[src/rtl/gate_sweep_ctrl_if.sv]
// gate_sweep_ctrl_if
// Bundles the signals exchanged between the sweep sequencer and its
// surroundings (board controls on one side, the gate under test on the other).
//   start     : level request to begin a sweep
//   x         : output of the gate under test
//   a, b      : gate inputs driven by the sequencer
//   busy      : sweep in progress
//   done      : one-cycle completion pulse
//   pass      : last completed sweep had no mismatches
//   fail_mask : per-vector mismatch flags of the last sweep
//   err_cnt   : number of mismatching vectors of the last sweep
// The slave modport is the sequencer; master is whoever drives start/x.
interface gate_sweep_ctrl_if;
  logic       start;
  logic       x;
  logic       a;
  logic       b;
  logic       busy;
  logic       done;
  logic       pass;
  logic [3:0] fail_mask;
  logic [2:0] err_cnt;

  modport master (
    output start,
    output x,
    input  a,
    input  b,
    input  busy,
    input  done,
    input  pass,
    input  fail_mask,
    input  err_cnt
  );

  modport slave (
    input  start,
    input  x,
    output a,
    output b,
    output busy,
    output done,
    output pass,
    output fail_mask,
    output err_cnt
  );
endinterface

[src/rtl/gate_sweep_ctrl.sv]
// gate_sweep_ctrl
// Walks a 2-input gate through the vectors {a,b} = 00,10,01,11, holds each
// for SETTLE cycles, samples the gate output and compares it against the
// EXPECT truth table (bit i = expected x for vector i, default XOR).
// Ports:
//   clk   : system clock, all state on the rising edge
//   rst_n : synchronous active-low reset
//   bus   : gate_sweep_ctrl_if slave (start/x in, a/b/busy/done/pass/
//           fail_mask/err_cnt out)
// SETTLE must lie in 1..15 so the settle counter fits in 4 bits.
module gate_sweep_ctrl #(
  parameter int unsigned SETTLE = 4,
  parameter logic [3:0]  EXPECT = 4'b0110
) (
  input logic             clk,
  input logic             rst_n,
  gate_sweep_ctrl_if.slave bus
);

  typedef enum logic {IDLE, RUN} state_t;

  localparam logic [3:0] SETTLE_LAST = 4'(SETTLE - 1);

  state_t     state_q, state_d;
  logic [1:0] idx_q, idx_d;
  logic [3:0] cnt_q, cnt_d;
  logic [3:0] mask_q, mask_d;
  logic       a_q, a_d;
  logic       b_q, b_d;
  logic       busy_q, busy_d;
  logic       done_q, done_d;
  logic       pass_q, pass_d;
  logic [3:0] fail_mask_q, fail_mask_d;
  logic [2:0] err_cnt_q, err_cnt_d;
  logic [3:0] sample_mask;

  function automatic logic [2:0] popcount4(input logic [3:0] m);
    popcount4 = 3'(m[0]) + 3'(m[1]) + 3'(m[2]) + 3'(m[3]);
  endfunction

  always_comb begin
    state_d     = state_q;
    idx_d       = idx_q;
    cnt_d       = cnt_q;
    mask_d      = mask_q;
    a_d         = a_q;
    b_d         = b_q;
    busy_d      = busy_q;
    done_d      = 1'b0;
    pass_d      = pass_q;
    fail_mask_d = fail_mask_q;
    err_cnt_d   = err_cnt_q;
    sample_mask = mask_q;

    case (state_q)
      IDLE: begin
        // Result registers clear at launch so a stale verdict never
        // coexists with busy.
        if (bus.start) begin
          state_d     = RUN;
          idx_d       = 2'd0;
          cnt_d       = 4'd0;
          mask_d      = 4'd0;
          a_d         = 1'b0;
          b_d         = 1'b0;
          busy_d      = 1'b1;
          pass_d      = 1'b0;
          fail_mask_d = 4'd0;
          err_cnt_d   = 3'd0;
        end
      end
      RUN: begin
        if (cnt_q < SETTLE_LAST) begin
          cnt_d = cnt_q + 4'd1;
        end else begin
          cnt_d                = 4'd0;
          sample_mask[idx_q]   = (bus.x != EXPECT[idx_q]);
          mask_d               = sample_mask;
          if (idx_q != 2'd3) begin
            idx_d = idx_q + 2'd1;
            a_d   = idx_d[0];
            b_d   = idx_d[1];
          end else begin
            // The vector-3 result is folded in via sample_mask, not mask_q.
            state_d     = IDLE;
            busy_d      = 1'b0;
            done_d      = 1'b1;
            a_d         = 1'b0;
            b_d         = 1'b0;
            fail_mask_d = sample_mask;
            err_cnt_d   = popcount4(sample_mask);
            pass_d      = (sample_mask == 4'd0);
          end
        end
      end
      default: state_d = IDLE;
    endcase
  end

  always_ff @(posedge clk) begin
    if (!rst_n) begin
      state_q     <= IDLE;
      idx_q       <= 2'd0;
      cnt_q       <= 4'd0;
      mask_q      <= 4'd0;
      a_q         <= 1'b0;
      b_q         <= 1'b0;
      busy_q      <= 1'b0;
      done_q      <= 1'b0;
      pass_q      <= 1'b0;
      fail_mask_q <= 4'd0;
      err_cnt_q   <= 3'd0;
    end else begin
      state_q     <= state_d;
      idx_q       <= idx_d;
      cnt_q       <= cnt_d;
      mask_q      <= mask_d;
      a_q         <= a_d;
      b_q         <= b_d;
      busy_q      <= busy_d;
      done_q      <= done_d;
      pass_q      <= pass_d;
      fail_mask_q <= fail_mask_d;
      err_cnt_q   <= err_cnt_d;
    end
  end

  assign bus.a         = a_q;
  assign bus.b         = b_q;
  assign bus.busy      = busy_q;
  assign bus.done      = done_q;
  assign bus.pass      = pass_q;
  assign bus.fail_mask = fail_mask_q;
  assign bus.err_cnt   = err_cnt_q;

endmodule

[src/flat_wrapper.sv]
// flat-port wrapper written by rule: the top's interface ports become plain ports
module gate_sweep_ctrl_flat 
#(
  parameter int unsigned SETTLE = 4,
  parameter logic [3:0]  EXPECT = 4'b0110
)
  (clk, rst_n, bus_start, bus_x, bus_a, bus_b, bus_busy, bus_done, bus_pass, bus_fail_mask, bus_err_cnt);
  gate_sweep_ctrl_if bus_i ();
  input logic clk;
  input logic rst_n;
  input wire logic [$bits(bus_i.start)-1:0] bus_start;
  input wire logic [$bits(bus_i.x)-1:0] bus_x;
  output wire logic [$bits(bus_i.a)-1:0] bus_a;
  output wire logic [$bits(bus_i.b)-1:0] bus_b;
  output wire logic [$bits(bus_i.busy)-1:0] bus_busy;
  output wire logic [$bits(bus_i.done)-1:0] bus_done;
  output wire logic [$bits(bus_i.pass)-1:0] bus_pass;
  output wire logic [$bits(bus_i.fail_mask)-1:0] bus_fail_mask;
  output wire logic [$bits(bus_i.err_cnt)-1:0] bus_err_cnt;
  assign bus_i.start = bus_start;
  assign bus_i.x = bus_x;
  assign bus_a = bus_i.a;
  assign bus_b = bus_i.b;
  assign bus_busy = bus_i.busy;
  assign bus_done = bus_i.done;
  assign bus_pass = bus_i.pass;
  assign bus_fail_mask = bus_i.fail_mask;
  assign bus_err_cnt = bus_i.err_cnt;
  gate_sweep_ctrl #(.SETTLE(SETTLE), .EXPECT(EXPECT)) u_core (.clk(clk), .rst_n(rst_n), .bus(bus_i));
endmodule
[config.mk]
export PLATFORM = asap7
export DESIGN_NAME = gate_sweep_ctrl_flat
export DESIGN_NICKNAME = d
export VERILOG_FILES = /design/src/rtl/gate_sweep_ctrl_if.sv /design/src/rtl/gate_sweep_ctrl.sv /design/src/flat_wrapper.sv
export SDC_FILE = /design/constraint.sdc
export NUM_CORES = 1
export LEC_CHECK = 0
export BUFFER_PORTS_ARGS = -buffer_cell BUFx4_ASAP7_75t_R
export CORE_AREA = 1.2 1.2 6.9 7.1
export CORNER = BC
export DETAILED_ROUTE_END_ITERATION = 6
export DIE_AREA = 0 0 8.1 8.3
export PLACE_DENSITY = 0.71
export SLEW_MARGIN = 20
export SYNTH_ARGS = -nofsm -noshare
export SYNTH_HDL_FRONTEND = slang
export SYNTH_SLANG_ARGS = --single-unit
[constraint.sdc]
# times in ps, capacitances in fF
create_clock -name clk -period 180 [get_ports clk]
set_input_delay 18 -clock clk [delete_from_list [all_inputs] [get_ports clk]]
set_output_delay 18 -clock clk [all_outputs]
set_load 3 [all_outputs]
Yosys cells after proc, flatten, opt, wreduce, memory -nomap -nowiden. Index checks and enable logic that the tools add are counted.

Register bits after elaboration: 23. Word-level logic and storage cells: 73.

Reductions and logical operators: 6. Muxes and demuxes: 40. Eq/ne operators: 6. $lt $le $gt $ge: 3. Bitwise gates (word level): 2. Add/sub/neg operators: 5.

Operator list (count): one-hot mux 4 bit (2 select lines) (3); two-way mux 4 bit (5); two-way mux 1 bit (16); inequality test 2 bit, second input constant (5); one-hot mux 1 bit (2 select lines) (5); two-way mux 3 bit (3); adder 3 x 1 -> 3 bit (2); two-way mux 2 bit (3); one-hot mux 3 bit (2 select lines) (1); AND reduction 3 bit (2); adder 4 x 1 -> 4 bit, second input constant (1); bitwise mux 4 bit (1); zero test 4 bit (1); less-than comparator 4 x 2 -> 1 bit, second input constant (1); one-hot mux 2 bit (2 select lines) (1); less-than comparator 2 x 3 -> 1 bit, second input constant (1); OR reduction 3 bit (1); adder 1 x 1 -> 2 bit (1); adder 2 x 1 -> 2 bit, second input constant (1); binary-select mux 1 bit (select 2 bit) (1); demux 1 bit (select 2 bit) (1); greater-or-equal comparator 2 x 1 -> 1 bit, second input constant (1); NOT 1 bit (2); AND reduction 2 bit (1); 2 further kinds (2).

Longest topological paths before layout. Gate-level depths: netlist of run 1.

Depth in word-level cells: 11. Depth in mapped cells: 9.

Least setup slack after synthesis of run 1. OpenSTA, ideal clock, no wires.

Path type: register -> register. Start point: register u_core.idx_q[0]. End point: register u_core.err_cnt_q[1] (netlist: u_core.bus.err_cnt[1]). Stages on the path, launching flop included: 10. Setup slack: -26.8 ps. Data required time: 166.0 ps. Arrival: 192.8 ps. Path buffers: 1. Path through: DFFHQNx1 BUFx6f INVx2 AND3x1 AO21x1 XNOR2x2 FAx1 OR3x1 AO21x1 AOI21x1.

Cells in the longest elaborated chain, start to end: 11. Elaborated cells on any way between the ends: 18. Those cells by class: 3 x add/sub; 2 x order compare; 3 x eq/ne; 8 x mux; 2 x reduce/logical.

Ends and longest elaborated chain: start, declared (RTL line gate_sweep_ctrl.sv:25) `logic [1:0] idx_q, idx_d;`; start signal, assigned (RTL line gate_sweep_ctrl.sv:115) `idx_q <= idx_d;`; less-than comparator 2 x 3 -> 1 bit (not written as such) or greater-or-equal comparator 2 x 1 -> 1 bit (tied branches) (RTL line gate_sweep_ctrl.sv:77) `sample_mask[idx_q] = (bus.x != EXPECT[idx_q]);`; logical AND 1 bit (not written as such) (RTL line gate_sweep_ctrl.sv:77); two-way mux 1 bit (not written as such) (RTL line gate_sweep_ctrl.sv:77); demux 1 bit (select 2 bit) (RTL line gate_sweep_ctrl.sv:77); bitwise mux 4 bit (RTL line gate_sweep_ctrl.sv:77); adder 1 x 1 -> 2 bit (RTL line gate_sweep_ctrl.sv:38) `popcount4 = 3'(m[0]) + 3'(m[1]) + 3'(m[2]) + 3'(m[3]);`; adder 3 x 1 -> 3 bit (2 in series) (RTL line gate_sweep_ctrl.sv:38); two-way mux 3 bit (RTL line gate_sweep_ctrl.sv:79) `if (idx_q != 2'd3) begin`; two-way mux 3 bit (RTL line gate_sweep_ctrl.sv:73) `if (cnt_q < SETTLE_LAST) begin`; one-hot mux 3 bit (2 select lines) (RTL line gate_sweep_ctrl.sv:55) `case (state_q)`; end signal, assigned (RTL line gate_sweep_ctrl.sv:124) `err_cnt_q <= err_cnt_d;`; end, declared (RTL line gate_sweep_ctrl.sv:34) `logic [2:0] err_cnt_q, err_cnt_d;`.

Parallel ways exist; a longest one is shown, timed or not. The select of a mux whose other input is x is not followed. A chain may end at the register's enable or synchronous reset.

Final worst setup path of run 1. Ends and elaborated chain as after synthesis.

==> results of run 1 <==
power groups by stage:
stage,clock network (µW),registers (µW),logic (µW)
floorplan,0,187,18.1
global placement,0,185,29.3
detailed placement,0,185,29.6
CTS,118,178,31.0
global route,122,178,32.3
finish,117,178,30.9
worst min path at each step:
stage,end,slack (ps),start,depth (start not counted)
after floorplan,u_core.bus.a$_SDFFE_PN0P_,18,rst_n,1
after global placement,u_core.bus.fail_mask[0]$_SDFFE_PN0P_,35,u_core.bus.fail_mask[0]$_SDFFE_PN0P_,1
after detailed placement,u_core.bus.fail_mask[0]$_SDFFE_PN0P_,35,u_core.bus.fail_mask[0]$_SDFFE_PN0P_,1
after CTS,u_core.bus.a$_SDFFE_PN0P_,0.3,rst_n,2
after global routing,u_core.bus.a$_SDFFE_PN0P_,0.1,rst_n,2
final,u_core.bus.a$_SDFFE_PN0P_,0.4,rst_n,2
critical path: cells and delay by family, from the launching register on:
| family | cells | cell delay (ps) |
|---|---|---|
| AO/OA/AOI/OAI | 3 | 40 |
| adder cells (fa/ha/maj) | 1 | 21 |
| buffers and inverters | 1 | 20 |
| flip-flops | 1 | 55 |
| AND/OR/NAND/NOR | 3 | 51 |
synth_stat cells:
| master | n |
|---|---|
| INVx2 | 2 |
| AO21x1 | 4 |
| AO221x1 | 1 |
| OR2x6 | 1 |
| AOI211x1 | 1 |
| OA211x2 | 2 |
| DFFHQNx1 | 21 |
| AND2x2 | 3 |
| OR3x1 | 15 |
| OA21x2 | 8 |
| XNOR2x2 | 2 |
| OR4x1 | 1 |
| BUFx2 | 2 |
| BUFx4f | 1 |
| NOR2x1 | 8 |
| AOI21x1 | 6 |
| OAI21x1 | 1 |
| BUFx6f | 3 |
| OR2x2 | 1 |
| NAND2x1 | 4 |
| FAx1 | 1 |
| AND3x1 | 4 |
| NOR3x1 | 2 |
| OR3x2 | 1 |
| AND5x2 | 1 |
| INVx1 | 16 |
| OAI22x1 | 4 |
| AO21x2 | 1 |
| NOR2x2 | 1 |
registers in the layout, indices dropped and copies added, names as in the netlist:
| register | flops |
|---|---|
| u_core.mask_q | 4 |
| u_core.cnt_q | 2 |
| u_core.bus.fail_mask | 4 |
| u_core.bus.err_cnt | 3 |
| u_core.bus.b | 1 |
| u_core.bus.a | 1 |
| u_core.idx_q | 2 |
| u_core.bus.pass | 1 |
| u_core.bus.busy | 1 |
| u_core.bus.done | 1 |
| u_core.state_q | 1 |
per-stage QoR:
stage	power (µW)	hold slack, ps
after detailed placement	214.7	35.29
after global placement	214.3	35.20
after CTS	327.0	0.3163
after global routing	332.7	0.1109
after floorplan	204.9	18.23
final	326.0	0.3907
cell type report:
type / instances / area, µm² / share of cell area, %
flip-flops and latches: 21 / 6.138 / 29.99
multi-input cells: 73 / 8.019 / 39.17
clock buffers: 4 / 0.4520 / 2.208
inverters: 18 / 0.8456 / 4.131
repair buffers: 39 / 3.791 / 18.52
well taps: 42 / 1.225 / 5.983
layer usage:
| metal | GRT usage (%) | share of wire (%) | up-vias |
|---|---|---|---|
| M3 | 11.12 | 49 | 43 |
| M4 | 2.103 | 7.3 | 12 |
| M1 | - | - | 465 |
| M6 | 0 | 0 | 0 |
| M2 | 11.37 | 39 | 609 |
| M5 | 2.208 | 3.6 | 0 |
| M7 | 0 | 0 | - |
repair_timing:
item | in CTS | in global routing
hold buffers | 1 | 0
setup buffers | 4 | 2
pin swaps | 6 | 3
endpoints found under the hold margin | 1 | 0
gates cloned | 0 | 0
setup endpoints to repair | 7 | 8
gates resized for setup | 3 | 3
logic make-up after synthesis:
family	count (synthesis)	synth area share (%)
compound gates	28	20.67
xor+xnor	2	2.058
fa+ha+maj	1	1.310
buf+inv	24	9.729
flops	21	39.29
simple gates	42	26.94
==> results.toml, run 1 <==
[worst_setup_path]
slowest_delay_ps = 55
worstPathArrival_ps = 224
end_kind = "register"
worstReg2RegStart = "u_core.idx_q[0]$_SDFFE_PN0P_"
crit_chain = "BUFx3, OR2x6, NOR2x2, AO21x2, FAx1, OR3x1, AO21x1, AOI21x1"
regToRegSetupSlack_ps = -18
r2r-end = "u_core.bus.err_cnt[1]$_SDFFE_PN0P_"
crit_start = "u_core.idx_q[0]$_SDFFE_PN0P_"
cp.required_ps = 206
worst-path-max-fanout = 5
r2r_cells = 8
worstSetupPathType = "reg2reg"
worstSetupStartpointType = "register"
cp_slowest_cell = "DFFHQNx2"
cp-endpoint = "u_core.bus.err_cnt[1]$_SDFFE_PN0P_"

[sta]
fin_tns_setup_ps = -46.67
worst_pin_slew_ps = 59.36
finalHoldViolCount = 0
min_period_ps = 197.8
fmax_ghz = 5.056
slew_violations = 0
max_slew_margin_pct = 81.45
period_share_pct = 109.9
rsz0062_at_grt = "yes"
worst_slack_ps = -17.77
fin_skew_ps = 2.573
setup_viol_count_final = 4

[final_layout]
most-common-layout-cells = "BUFx3, DFFHQNx1, INVx1, OR3x1, BUFx4"
n_antenna_cell = 0
layout.nets = 161
nFillCells = 168
design_area_um2 = 20.47
syn_to_final_growth_pct = 31.34
fin_util_pct = 64.29
layout-drive-gt1-share_pct = 44.52
finalNonFillerCells = 197

[die]
start_util_pct = 48.95
num_io_pins = 16
die_y_um = 8.300
die-width_um = 8.100
design.core.area_um2 = 31.84
die_area_um2 = 67.23
rows = 21

[drt]
routed_via_density = 5.731
via_count = 1129
wl_per_cell_um = 1.391
wl_m3_um = 135
wl_m2_um = 108
first_pass_iters = 2
final_antenna_net_count = 0
dr.first_iter.drc_count = 17
drc = 0
routed_wl_um = 274
wl_m4_um = 20

[place]
place_area_um2 = 19.32
dp_slack_ps = -16.52
port_buffers = 15
gp_congestion = 0.4549
dp.cells = 187
dp_hpwl_um = 214.5

[clocking]
clkTransAtPathRegs_ps = 27
clkLatencyLatePin_ps = 35
clkSinkCount = 21
clk_path_buf_depth = 2
cts_max_level = 1
cts_tree = "done"
cts_buffers = 3
clockRootBuffer = "BUFx2"

[outcome]
violations = "negative setup slack"
outcome = "complete, but fails checks"

[pwr]
p_switching_uw = 74.81
switching_share_pct = 22.95
pwr-share-clk_pct = 35.9
leakage_uw = 0.01473
p_per_area_mw_per_mm2 = 15920
combPwrFrac_pct = 9.5
ir_drop_mv = 10.05
internal_power_uw = 251.1
pwr-share-seq_pct = 54.6

[min_path]
hp-class = "in2reg"

[synthesis]
syn_area_um2 = 15.59
yosysWarningCount = 1
synth.area.top_cells = "DFFHQNx1, OR3x1, OA21x2"
syn-mean-instance-area_um2 = 0.1321
synth_top_cell_area_share_pct = 39.29
syn_nets = 123
yosysTopAreaCell = "DFFHQNx1"
syn_inst = 118
ys_types = 29
ys_seq_area_share_pct = 39.29
ys_ff_latch = 21

[global_routing]
grt_pass1_vias = 1096
overflow = 0
grt_pass1_wl_um = 482
grt_use_total_pct = 5.489
grt_max_degree = 13

[run]
maxCapViolCount = 0
Power figures use the tool's default switching activity.
==> run 2, diff against run 1 <==
CORE_AREA = 1.2 1.2 7.2 7.4   (was 1.2 1.2 6.9 7.1)
DIE_AREA = 0 0 8.4 8.6   (was 0 0 8.1 8.3)
PLACE_DENSITY = 0.67   (was 0.71)
SKIP_CTS_REPAIR_TIMING = 1   (was not set)
==> results.toml, run 2 (synthesis results as in run 1) <==
[worst_setup_path]
worst-path-max-fanout = 6
worstPathArrival_ps = 221
critPathTopFamily = "flip-flops"
cp.required_ps = 204
worstSetupPathType = "reg2reg"
critPathBufInv = 2
worstSetupStartpointType = "register"
cp_slowest_cell = "DFFHQNx1"
end_kind = "register"
crit_chain = "BUFx6f, INVx4, AND3x1, AO21x2, XNOR2x2, FAx1, OR3x1, AO21x1, AOI21x1"
slowest_delay_ps = 41

[clocking]
cts_buffers = 3
clockRootBuffer = "BUFx2"
clkTransAtPathRegs_ps = 27
clkLatencyLatePin_ps = 35
clk_path_buf_depth = 2
clkSinkCount = 21
cts_max_level = 1
cts_tree = "done"

[final_layout]
mostFrequentLayoutCell = "DFFHQNx1"
layout.nets = 157
n_antenna_cell = 0
layout-drive-gt1-share_pct = 41.72
most-common-layout-cells = "DFFHQNx1, INVx1, BUFx3, OR3x1, BUFx4"
syn_to_final_growth_pct = 28.53
design_area_um2 = 20.03
fin_util_pct = 56.78

[sta]
fin_tns_setup_ps = -25.17
slew_violations = 0
rsz0062_at_grt = "yes"
max_slew_margin_pct = 81.43
worst_slack_ps = -16.99
worst_pin_slew_ps = 59.42
period_share_pct = 109.4
setup_viol_count_final = 2
min_period_ps = 197.0
hold_slack_ps = 1.933
fmax_ghz = 5.076
fin_skew_ps = 3.005
finalHoldViolCount = 0

[outcome]
outcome = "complete, but fails checks"
violations = "negative setup slack"

[drt]
drc = 0
routed_via_density = 5.569
final_antenna_net_count = 0
dr.first_iter.drc_count = 29
first_pass_iters = 2
wl_per_cell_um = 1.364
via_count = 1086
routed_wl_um = 266

[global_routing]
overflow = 0
grt_max_degree = 13
grt_use_total_pct = 4.945
grt_pass1_vias = 1076
grt_pass1_wl_um = 461

[die]
die-width_um = 8.400
design.core.area_um2 = 35.28
rows = 22
num_io_pins = 16
start_util_pct = 44.17
die_y_um = 8.600
die_area_um2 = 72.24

[pwr]
ir_drop_mv = 4.588
p_per_area_mw_per_mm2 = 16200
leakage_uw = 0.01387

[place]
place_area_um2 = 19.44
dp_hpwl_um = 215.5
gp_congestion = 0.4713
port_buffers = 15

[run]
maxCapViolCount = 0

[min_path]
hp-class = "in2reg"
-- run 2: cell types whose count changed in the layout (fill, tap and decap cells not counted), sizes merged --
cell	delta
BUF	-4
-- run 2: metrics by stage --
stage | total power, µW | cells | setup WS [ps]
detailed placement | 214.4 | 189 | -11.88
finish | 324.5 | 195 | -16.99
global route | 333.8 | 195 | -23.27
CTS | 325.1 | 193 | -16.70
global placement | 214.0 | 189 | -9.928
floorplan | 204.9 | 118 | -17.10
-- run 2: layout make-up --
class | count | area [µm²]
flip-flops and latches | 21 | 6.124
fillers | 181 | 15.25
clock buffers | 4 | 0.4520
multi-input cells | 73 | 7.961
well taps | 44 | 1.283
inverters | 18 | 0.8456
repair buffers | 35 | 3.368
-- run 2: final timing paths --
check                                       start                                    to  slack [ps]  depth (start not counted)
min                                         rst_n          u_core.idx_q[0]$_SDFFE_PN0P_           2                          2
max                  u_core.idx_q[0]$_SDFFE_PN0P_    u_core.bus.err_cnt[1]$_SDFFE_PN0P_         -17                          9
max reg2reg          u_core.idx_q[0]$_SDFFE_PN0P_    u_core.bus.err_cnt[1]$_SDFFE_PN0P_         -17                          9
min reg2reg  u_core.bus.fail_mask[1]$_SDFFE_PN0P_  u_core.bus.fail_mask[1]$_SDFFE_PN0P_          36                          1
-- run 2: per-layer routing --
layer | GRT usage, % | wire length [µm] | up-vias
M7 | 0 | 0 | -
M6 | 0 | 0 | 0
M5 | 1.960 | 8 | 0
M4 | 1.468 | 18 | 12
M3 | 9.671 | 130 | 47
M2 | 10.94 | 109 | 570
M1 | - | - | 457
-- run 2: where the power goes --
group	internal (µW)	switching, µW	leakage (µW)	total (µW)
combinational	13.2	16.5	0.0101	29.7
sequential	177	1.59	0.00345	179
clock	60.4	55.9	0.000359	116
total	251	74.0	0.0139	325
==> run 3, diff against run 2 <==
==> constraint.sdc (replaced) <==
# times in ps, capacitances in fF
create_clock -name clk -period 180 [get_ports clk]
set_input_delay 0 -clock clk [delete_from_list [all_inputs] [get_ports clk]]
set_output_delay 0 -clock clk [all_outputs]
set_load 3 [all_outputs]
==> results.toml, run 3 (synthesis results as in run 1) <==
[outcome]
outcome = "complete, but fails checks"
violations = "negative setup slack"

[final_layout]
layout-drive-gt1-share_pct = 42.86
nFillCells = 179
fin_util_pct = 57.40
n_antenna_cell = 0
layout.nets = 160
mostFrequentLayoutCell = "DFFHQNx1"
most-common-layout-cells = "DFFHQNx1, INVx1, BUFx3, OR3x1, BUFx4"
design_area_um2 = 20.25
syn_to_final_growth_pct = 29.93

[sta]
period_share_pct = 109.6
min_period_ps = 197.3
max_slew_margin_pct = 81.65
hold_slack_ps = 2.318
setup_viol_count_final = 2
fin_skew_ps = 3.144
worst_slack_ps = -17.27
slew_violations = 0
fmax_ghz = 5.069
worst_pin_slew_ps = 58.73
rsz0062_at_grt = "yes"
finalHoldViolCount = 0

[drt]
dr.first_iter.drc_count = 27
first_pass_iters = 2
final_antenna_net_count = 0
via_count = 1106
routed_via_density = 5.586
drc = 0
routed_wl_um = 271
wl_per_cell_um = 1.369

[worst_setup_path]
cp_slowest_cell = "DFFHQNx1"
worst-path-max-fanout = 6
worstPathArrival_ps = 221
cp.required_ps = 204
slowest_delay_ps = 42
crit_chain = "BUFx6f, INVx4, AND3x1, AO21x2, XNOR2x2, FAx1, OR3x1, AO21x1, AOI21x1"
end_kind = "register"
worstSetupPathType = "reg2reg"
worstSetupStartpointType = "register"

[pwr]
pwr-share-clk_pct = 35.8
ir_drop_mv = 4.588
combPwrFrac_pct = 9.4
switching_share_pct = 22.86
total_power_uw = 325.8
p_per_area_mw_per_mm2 = 16090
pwr-share-seq_pct = 54.8
p_switching_uw = 74.48
internal_power_uw = 251.3
leakage_uw = 0.01403

[die]
design.core.area_um2 = 35.28
rows = 22
die_y_um = 8.600
die_area_um2 = 72.24
die-width_um = 8.400
start_util_pct = 44.17
num_io_pins = 16

[global_routing]
overflow = 0
grt_max_degree = 13
grt_pass1_wl_um = 461
grt_use_total_pct = 4.945
grt_pass1_vias = 1076

[clocking]
cts_max_level = 1
clkSinkCount = 21
clkTransAtPathRegs_ps = 28
cts_tree = "done"
clockRootBuffer = "BUFx2"
clk_path_buf_depth = 2
cts_buffers = 3
clkLatencyLatePin_ps = 35

[place]
dp_slack_ps = -11.88
place_area_um2 = 19.44
port_buffers = 15
gp_congestion = 0.4713
dp_hpwl_um = 215.5

[min_path]
hp-class = "in2reg"

[run]
maxCapViolCount = 0
[run 3: cell count changes in the layout (fill, tap and decap cells not counted), sizes merged]
cell	change
BUF	+3
[run 3: through the flow]
stage	std cells	setup TNS [ps]
finish	198	-25.57
global route	198	-38.26
CTS	193	-24.86
detailed placement	189	-19.13
global placement	189	-13.63
floorplan	118	-23.80
[run 3: layer usage]
layer  part of all wire (%)  track usage (%)  wire length, µm
M4                      6.3            1.468               17
M2                       41            10.94              111
M5                      3.0            1.960                8
M3                       49            9.671              134
M7                        0                0                0
M6                        0                0                0
[run 3: critical path: cells and delay by family (launching register included)]
family                     cells  cell delay [ps]
xor gates and xnor gates       1               22
and+or+nand+nor                2               41
AOI/OAI and AO/OA              3               38
adders and majority gates      1               19
buffers and inverters          2               24
DFF                            1               42
[run 3: final cells by class]
class	count	area [µm²]	area share [%]
inverter	18	0.8456	4.176
timing repair buffer	38	3.587	17.71
clock buffer	4	0.4520	2.232
multi-input combinational	73	7.961	39.31
tap	44	1.283	6.335
sequential	21	6.124	30.24
[run 3: path summary, 6_finish.rpt]
kind,start,end,slack (ps),cells past startpoint
max,u_core.idx_q[0]$_SDFFE_PN0P_,u_core.bus.err_cnt[1]$_SDFFE_PN0P_,-17,9
max reg2reg,u_core.idx_q[0]$_SDFFE_PN0P_,u_core.bus.err_cnt[1]$_SDFFE_PN0P_,-17,9
min,bus_start,u_core.state_q$_SDFF_PN0_,2,3
min reg2reg,u_core.bus.fail_mask[1]$_SDFFE_PN0P_,u_core.bus.fail_mask[1]$_SDFFE_PN0P_,36,1
[run 3: power groups by stage]
stage,Clock (µW),Sequential [µW],Combinational (µW)
floorplan,0,187,18.1
global placement,0,186,28.4
detailed placement,0,186,28.8
CTS,118,179,28.9
global route,124,179,32.2
finish,117,179,30.7
